### src/rtl/divide_reconstruct_if.sv
// Operand/result bundle between a divider self-check client and divide_reconstruct.
// The master drives operands and the slave (the reconstructor) returns results.
interface divide_reconstruct_if;
  logic        valid_in;
  logic [31:0] quotient;
  logic [15:0] divisor;
  logic [15:0] remainder;
  logic        busy;
  logic [31:0] dividend;
  logic        overflow;
  logic        rem_err;
  logic        valid_out;

  modport master (
    output valid_in, quotient, divisor, remainder,
    input  busy, dividend, overflow, rem_err, valid_out
  );

  modport slave (
    input  valid_in, quotient, divisor, remainder,
    output busy, dividend, overflow, rem_err, valid_out
  );
endinterface

### src/rtl/divide_reconstruct.sv
// Rebuilds dividend = quotient*divisor + remainder with a fixed 16-iteration
// shift-add multiplier, and flags remainders that are not below the divisor.
module divide_reconstruct (
  input  logic                  clk,
  input  logic                  reset,
  divide_reconstruct_if.slave   bus
);
  typedef enum logic {IDLE, RUN} state_t;

  state_t      state, state_nxt;
  logic [48:0] acc, next_acc;
  logic [47:0] mcand;
  logic [15:0] mplier;
  logic [3:0]  cnt;
  logic        rem_err_r;
  logic        accept, last, busy;

  logic [31:0] dividend_q;
  logic        overflow_q, rem_err_q, valid_out_q;

  // state register
  always_ff @(posedge clk) begin
    if (reset) state <= IDLE;
    else       state <= state_nxt;
  end

  // next-state logic
  always_comb begin
    state_nxt = state;
    case (state)
      IDLE:    if (bus.valid_in) state_nxt = RUN;
      RUN:     if (cnt == 4'd15) state_nxt = IDLE;
      default: state_nxt = IDLE;
    endcase
  end

  // state-decoded controls
  always_comb begin
    busy   = 1'b0;
    accept = 1'b0;
    last   = 1'b0;
    case (state)
      IDLE: accept = bus.valid_in;
      RUN: begin
        busy = 1'b1;
        last = (cnt == 4'd15);
      end
      default: ;
    endcase
  end

  // 49-bit accumulator never wraps: max sum is (2^32-1)(2^16-1) + 2^16-1
  always_comb begin
    next_acc = acc;
    if (mplier[0]) next_acc = acc + {1'b0, mcand};
  end

  always_ff @(posedge clk) begin
    if (reset) begin
      acc         <= '0;
      mcand       <= '0;
      mplier      <= '0;
      cnt         <= '0;
      rem_err_r   <= 1'b0;
      dividend_q  <= '0;
      overflow_q  <= 1'b0;
      rem_err_q   <= 1'b0;
      valid_out_q <= 1'b0;
    end else begin
      valid_out_q <= 1'b0;
      if (accept) begin
        acc       <= {33'b0, bus.remainder};
        mcand     <= {16'b0, bus.quotient};
        mplier    <= bus.divisor;
        rem_err_r <= (bus.remainder >= bus.divisor);
        cnt       <= '0;
      end else if (busy) begin
        acc    <= next_acc;
        mcand  <= mcand << 1;
        mplier <= mplier >> 1;
        cnt    <= cnt + 4'd1;
        if (last) begin
          dividend_q  <= next_acc[31:0];
          overflow_q  <= |next_acc[48:32];
          rem_err_q   <= rem_err_r;
          valid_out_q <= 1'b1;
        end
      end
    end
  end

  assign bus.busy      = busy;
  assign bus.dividend  = dividend_q;
  assign bus.overflow  = overflow_q;
  assign bus.rem_err   = rem_err_q;
  assign bus.valid_out = valid_out_q;
endmodule
### src/flat_wrapper.sv
// flat-port wrapper written by rule: the top's interface ports become plain ports
module divide_reconstruct_flat 
  (clk, reset, bus_valid_in, bus_quotient, bus_divisor, bus_remainder, bus_busy, bus_dividend, bus_overflow, bus_rem_err, bus_valid_out);
  divide_reconstruct_if bus_i ();
  input  logic clk;
  input  logic reset;
  input wire logic [$bits(bus_i.valid_in)-1:0] bus_valid_in;
  input wire logic [$bits(bus_i.quotient)-1:0] bus_quotient;
  input wire logic [$bits(bus_i.divisor)-1:0] bus_divisor;
  input wire logic [$bits(bus_i.remainder)-1:0] bus_remainder;
  output wire logic [$bits(bus_i.busy)-1:0] bus_busy;
  output wire logic [$bits(bus_i.dividend)-1:0] bus_dividend;
  output wire logic [$bits(bus_i.overflow)-1:0] bus_overflow;
  output wire logic [$bits(bus_i.rem_err)-1:0] bus_rem_err;
  output wire logic [$bits(bus_i.valid_out)-1:0] bus_valid_out;
  assign bus_i.valid_in = bus_valid_in;
  assign bus_i.quotient = bus_quotient;
  assign bus_i.divisor = bus_divisor;
  assign bus_i.remainder = bus_remainder;
  assign bus_busy = bus_i.busy;
  assign bus_dividend = bus_i.dividend;
  assign bus_overflow = bus_i.overflow;
  assign bus_rem_err = bus_i.rem_err;
  assign bus_valid_out = bus_i.valid_out;
  divide_reconstruct u_core (.clk(clk), .reset(reset), .bus(bus_i));
endmodule
### config.mk
export PLATFORM = asap7
export DESIGN_NAME = divide_reconstruct_flat
export DESIGN_NICKNAME = d
export VERILOG_FILES = /design/src/rtl/divide_reconstruct_if.sv /design/src/rtl/divide_reconstruct.sv /design/src/flat_wrapper.sv
export SDC_FILE = /design/constraint.sdc
export NUM_CORES = 1
export LEC_CHECK = 0
export ABC_AREA = 1
export BUFFER_PORTS_ARGS = -buffer_cell BUFx2_ASAP7_75t_R
export CAP_MARGIN = 20
export CORE_MARGIN = 1.5
export CORE_UTILIZATION = 44
export CORNER = TC
export CTS_CLUSTER_SIZE = 25
export DETAILED_ROUTE_END_ITERATION = 8
export GPL_ROUTABILITY_DRIVEN = 0
export PLACE_DENSITY = 0.66
export REMOVE_ABC_BUFFERS = 1
export SLEW_MARGIN = 20
export SYNTH_ARGS = -nofsm -noshare
export SYNTH_HDL_FRONTEND = slang
export SYNTH_SLANG_ARGS = --single-unit
### constraint.sdc
# times in ps, capacitances in fF
create_clock -name clk -period 360 [get_ports clk]
set_input_delay 54 -clock clk [delete_from_list [all_inputs] [get_ports clk]]
set_output_delay 54 -clock clk [all_outputs]
set_load 10 [all_outputs]
# Yosys cells after proc, flatten, opt, wreduce, memory -nomap -nowiden
# Index checks and enable logic that the tools add are counted.
# totals
regBits	154
latchBits	0
ram_bits	0
mem_bits_ro	0
in_bits	67
word_cells	38
mem_count	0
# op_classes
addsub	2
multipliers	0
div_mod_pow	0
n_lt_le_gt_ge	1
n_eq_ne	1
shift	0
mux	14
bitwise_logic	3
reduce_logical	5
# op_table
cell	n
$mux W16	4
$mux W32	2
$add A49 B48 Y49	1
$mux W49	1
$reduce_or A17 Y1	1
$ge A16 B16 Y1	1
$mux W1	6
$add A4 B1 Y4 const B	1
$eq A4 B4 Y1 const B	1
$not A1 Y1	3
$reduce_and A3 Y1	1
$reduce_or A3 Y1	1
$pmux W1 S2	1
$reduce_bool A2 Y1	1
$reduce_or A2 Y1	1

# Depth between registers and ports, before layout
# depth
word_depth	4
depth_mapped	19
mapped_depth_nobuf	18

# Worst setup path after synthesis
# Ideal clock, no wire load.
# synth_path
kind	register -> register
from	reg u_core.acc[1]
to	reg u_core.overflow_q (netlist: u_core.bus.overflow)
setup_ps	20.4
t_arrival_ps	386.5
required_time_ps	339.6
path_slack_ps	-46.9
stages_incl_launch_ff	18
n_path_buf	0
synth_period_minus_slack_ps	406.9
path_cell_list	DFFHQNx1 INVx1 FAx1 INVx1 NAND2x1 AOI21x1 NAND2x2 AOI21x1 NAND2x2 AOI21x1 NOR2x1 XNOR2x1 AOI21x1 NAND2x1 NOR2x1 NAND2x1 NOR2x1 OAI21x1
# synth_between
elab_chain_len	3
# synth_rtl
item	line_no	source
start, declared	divide_reconstruct.sv:11	logic [48:0] acc, next_acc;
start signal, assigned	divide_reconstruct.sv:72	acc <= {33'b0, bus.remainder};
start signal, assigned	divide_reconstruct.sv:78	acc <= next_acc;
$add A49 B48 Y49	divide_reconstruct.sv:55	if (mplier[0]) next_acc = acc + {1'b0, mcand};
$mux W49	divide_reconstruct.sv:55	
$reduce_or A17 Y1	divide_reconstruct.sv:84	overflow_q <= |next_acc[48:32];
end signal, assigned	divide_reconstruct.sv:84	
end, declared	divide_reconstruct.sv:19	logic overflow_q, rem_err_q, valid_out_q;
# No other way between the ends.
# A chain may end at the register's enable or synchronous reset.

# Worst setup path after layout
# layout_path
from	reg u_core.acc[8]
to	reg u_core.overflow_q (netlist: u_core.bus.overflow)
# The elaborated chain is that of the path after synthesis.

==> flow_summary.yaml <==
run_status:
  outcome: "complete, but fails checks"
  violations: "setup timing"
synth:
  async_reset_ff_frac: 0
  synth_top_area_share: 0.241
  syn_area_sq_um: 187
  synth_ff_type: "DFFHQNx1"
  ys_seq_area_frac: 0.241
  yosys.area.top_type: "DFFHQNx1"
  syn_inst: 1633
  ys_types: 38
  synthTopCellsByArea: "DFFHQNx1 24%, NOR2x1 8.9%, AOI21x1 7.6%"
  avgSynthCellArea_sq_um: 0.114
  ys_warn_count: 1
  ys_ff_latch: 154
flow_run:
  maxCapViolCount: 0
setup_path:
  required_ps: 433
  critical_path.slowest_cell: "DFFHQNx1"
  path_cells: "XOR2x2, BUFx6f, AOI21x1, OAI21x1, AOI21x1, BUFx3, OAI21x1, OAI21x1, NAND3x1, NAND2x1, AOI21x1, NAND2x1, NOR3x1, NAND2x1, NOR2x1, OAI21x1"
  path_buf_inv: 2
  crit_path_start_kind: "flip-flop"
  path_max_fanout: 4
  critPathArrivalTime_ps: 473
  cp_top_family: "compound AO/OA/AOI/OAI gates"
  crit_type: "reg -> reg"
  crit_top_cell: "OAI21x1"
  endpoint_kind: "flip-flop"
  cpPeakStageDelay_ps: 67
cts:
  cts_tree: "built"
  cts_sinks: 154
  htree_num_levels: 4
  clk_latency_ps: 96
  cts_buffers: 17
  cts_root_buffer: "BUFx4"
  clk_pin_slew_ps: 17
  clock_path_buffers: 2
routing:
  ant_nets: 0
  vias: 14600
  top_layer: "M5"
  vias_per_cell: 6.64
  route.m4.wl_microns: 295
  dr_wl_m3_microns: 2320
  drc_errors: 0
  wl_per_cell_microns: 1.99
  wl_microns: 4380
  wl_m2_microns: 1640
  first_pass_iters: 4
  dr.first_iter.drc_count: 205
sta:
  final-hold-violation-count: 0
  worst_pin_slew_ps: 199
  fmax_mhz: 2500
  layout_setup_ws_ps: -39.8
  min_period_ps: 400
  skew_ps: 11.0
  tns_ps: -113
  fin_crit_sh: 1.11
  report.final.slew_viol_count: 0
  setup-violations-final: 13
  rsz0062_at_grt: "yes"
  maxSlewHeadroom: 0.380
cells_and_area:
  multi_input_area_sq_um: 126
  fillerInstances: 2233
  area_growth_syn_to_layout_pct: 24.1
  seq_area_sq_um: 45.0
  drive_above_1_share: 0.420
  antenna_cells: 0
  fin_nets: 2105
die:
  dieArea_sq_um: 556
  die_width_microns: 23.6
  die_h_microns: 23.6
  fp-row-count: 75
  ioPinCount: 103
  core_region_area_sq_um: 417
  start_util: 0.448
global_route:
  grt_pass1_wl_microns: 6860
  grt_pass1_vias: 13700
  grt_overflow_total: 0
  grt_max_degree: 69
  grt_usage: 0.0961
pwr:
  power_density_mw_per_mm2: 5930
  power_mw: 1.37
  vdd_drop_max_v: 0.00268
  p_leak_nw: 241
place:
  port_buffers: 102
  hpwl_microns: 3480
worst_hold_path:
  hold_class: "in -> reg"
==> final timing paths <==
path	from	endpoint	slack [ps]	depth (start not counted)
max	u_core.acc[8]	u_core.bus.overflow	-40	16
min reg2reg	u_core.rem_err_r	u_core.bus.rem_err	50	1
min	bus_remainder[12]	u_core.acc[12]	8	4
max reg2reg	u_core.acc[8]	u_core.bus.overflow	-40	16
==> cell usage after synthesis, drive strengths merged, types with 14 or more instances <==
cell type  count
NAND2        179
OAI21        106
OA21          50
INV          266
NOR2         202
AO21         120
BUF           73
AND2         100
AO22          88
XNOR2         31
DFFHQN       154
OAI22         14
XOR2          71
AOI21        122
OA211         17
==> worst min-delay path: cells and delay by family <==
family	cells	cell delay [ps]
AO/OA/AOI/OAI	2	33
buffers and inverters	2	30
==> through the flow <==
step / instance area (sq um) / util / hold slack (ps) / setup WS (ps) / std cells
5_1_grt: 232 / 0.556 / 0.649 / -61.1 / 2200
2_1_floorplan: 180 / - / 49.0 / -742 / 1560
6_report: 232 / 0.556 / 7.57 / -39.8 / 2200
3_3_place_gp: 218 / 0.524 / 53.3 / -36.5 / 2101
3_5_place_dp: 218 / 0.524 / 52.7 / -45.7 / 2101
4_1_cts: 228 / 0.547 / 0.689 / -37.9 / 2176
==> cell type report <==
cell class | count | area share
Clock buffer | 21 | 0.0166
Clock inverter | 11 | 0.00548
Inverter | 266 | 0.0522
Multi-Input combinational cell | 1140 | 0.543
Sequential cell | 154 | 0.194
Tap cell | 150 | 0.0189
Timing Repair Buffer | 458 | 0.170
==> registers in the layout, indices dropped and copies added (netlist names) <==
name / count
u_core.bus.dividend: 32
u_core.state: 1
u_core.rem_err_r: 1
u_core.mplier: 16
u_core.mcand: 48
u_core.acc: 49
u_core.bus.overflow: 1
u_core.bus.valid_out: 1
u_core.cnt: 4
u_core.bus.rem_err: 1
==> report_power, final <==
group	leakage, nW	total [mW]	internal, mW	switching (mW)
clock	6.90	0.455	0.234	0.221
combinational	200	0.366	0.185	0.181
sequential	34.4	0.552	0.533	0.0188
total	241	1.37	0.952	0.420
==> what timing repair did <==
action	4_1_cts	5_1_grt
setup endpoints to repair	21	46
setup buffers	20	21
resized for setup	17	38
hold endpoints to repair	25	9
pin swaps	31	65
hold buffers	23	9
==> logic make-up (layout without fill, tap and decap cells) <==
logic type	Yosys count	count (layout)	synth area share
simple gates	505	505	0.253
fa+ha+maj	7	7	0.00532
buf+inv	339	756	0.0959
compound gates	526	526	0.317
xor+xnor	102	102	0.0880
flops	154	154	0.241
==> per-layer routing <==
| metal | GRT usage | vias up |
|---|---|---|
| M5 | 0.0244 | 0 |
| M1 | - | 6058 |
| M4 | 0.0253 | 96 |
| M2 | 0.206 | 7865 |
| M7 | 0 | - |
| M3 | 0.208 | 580 |
| M6 | 0 | 0 |
==> cell usage in the layout (no fill, tap or decap), types with 19 or more instances in the layout <==
cell type / synthesis / layout
NAND2x2: 20 / 40
BUFx3: 10 / 312
AND2x2: 98 / 98
BUFx2: 54 / 135
XOR2x2: 69 / 69
OAI21x1: 106 / 106
AOI21x1: 122 / 122
NOR2x2: 12 / 21
INVx2: 9 / 19
NAND2x1: 159 / 139
INVx1: 255 / 242
DFFHQNx1: 154 / 149
AO21x1: 120 / 119
XNOR2x2: 29 / 29
AO22x1: 88 / 87
NOR2x1: 190 / 181
OA21x2: 50 / 50
Power figures use the tool's default switching activity.
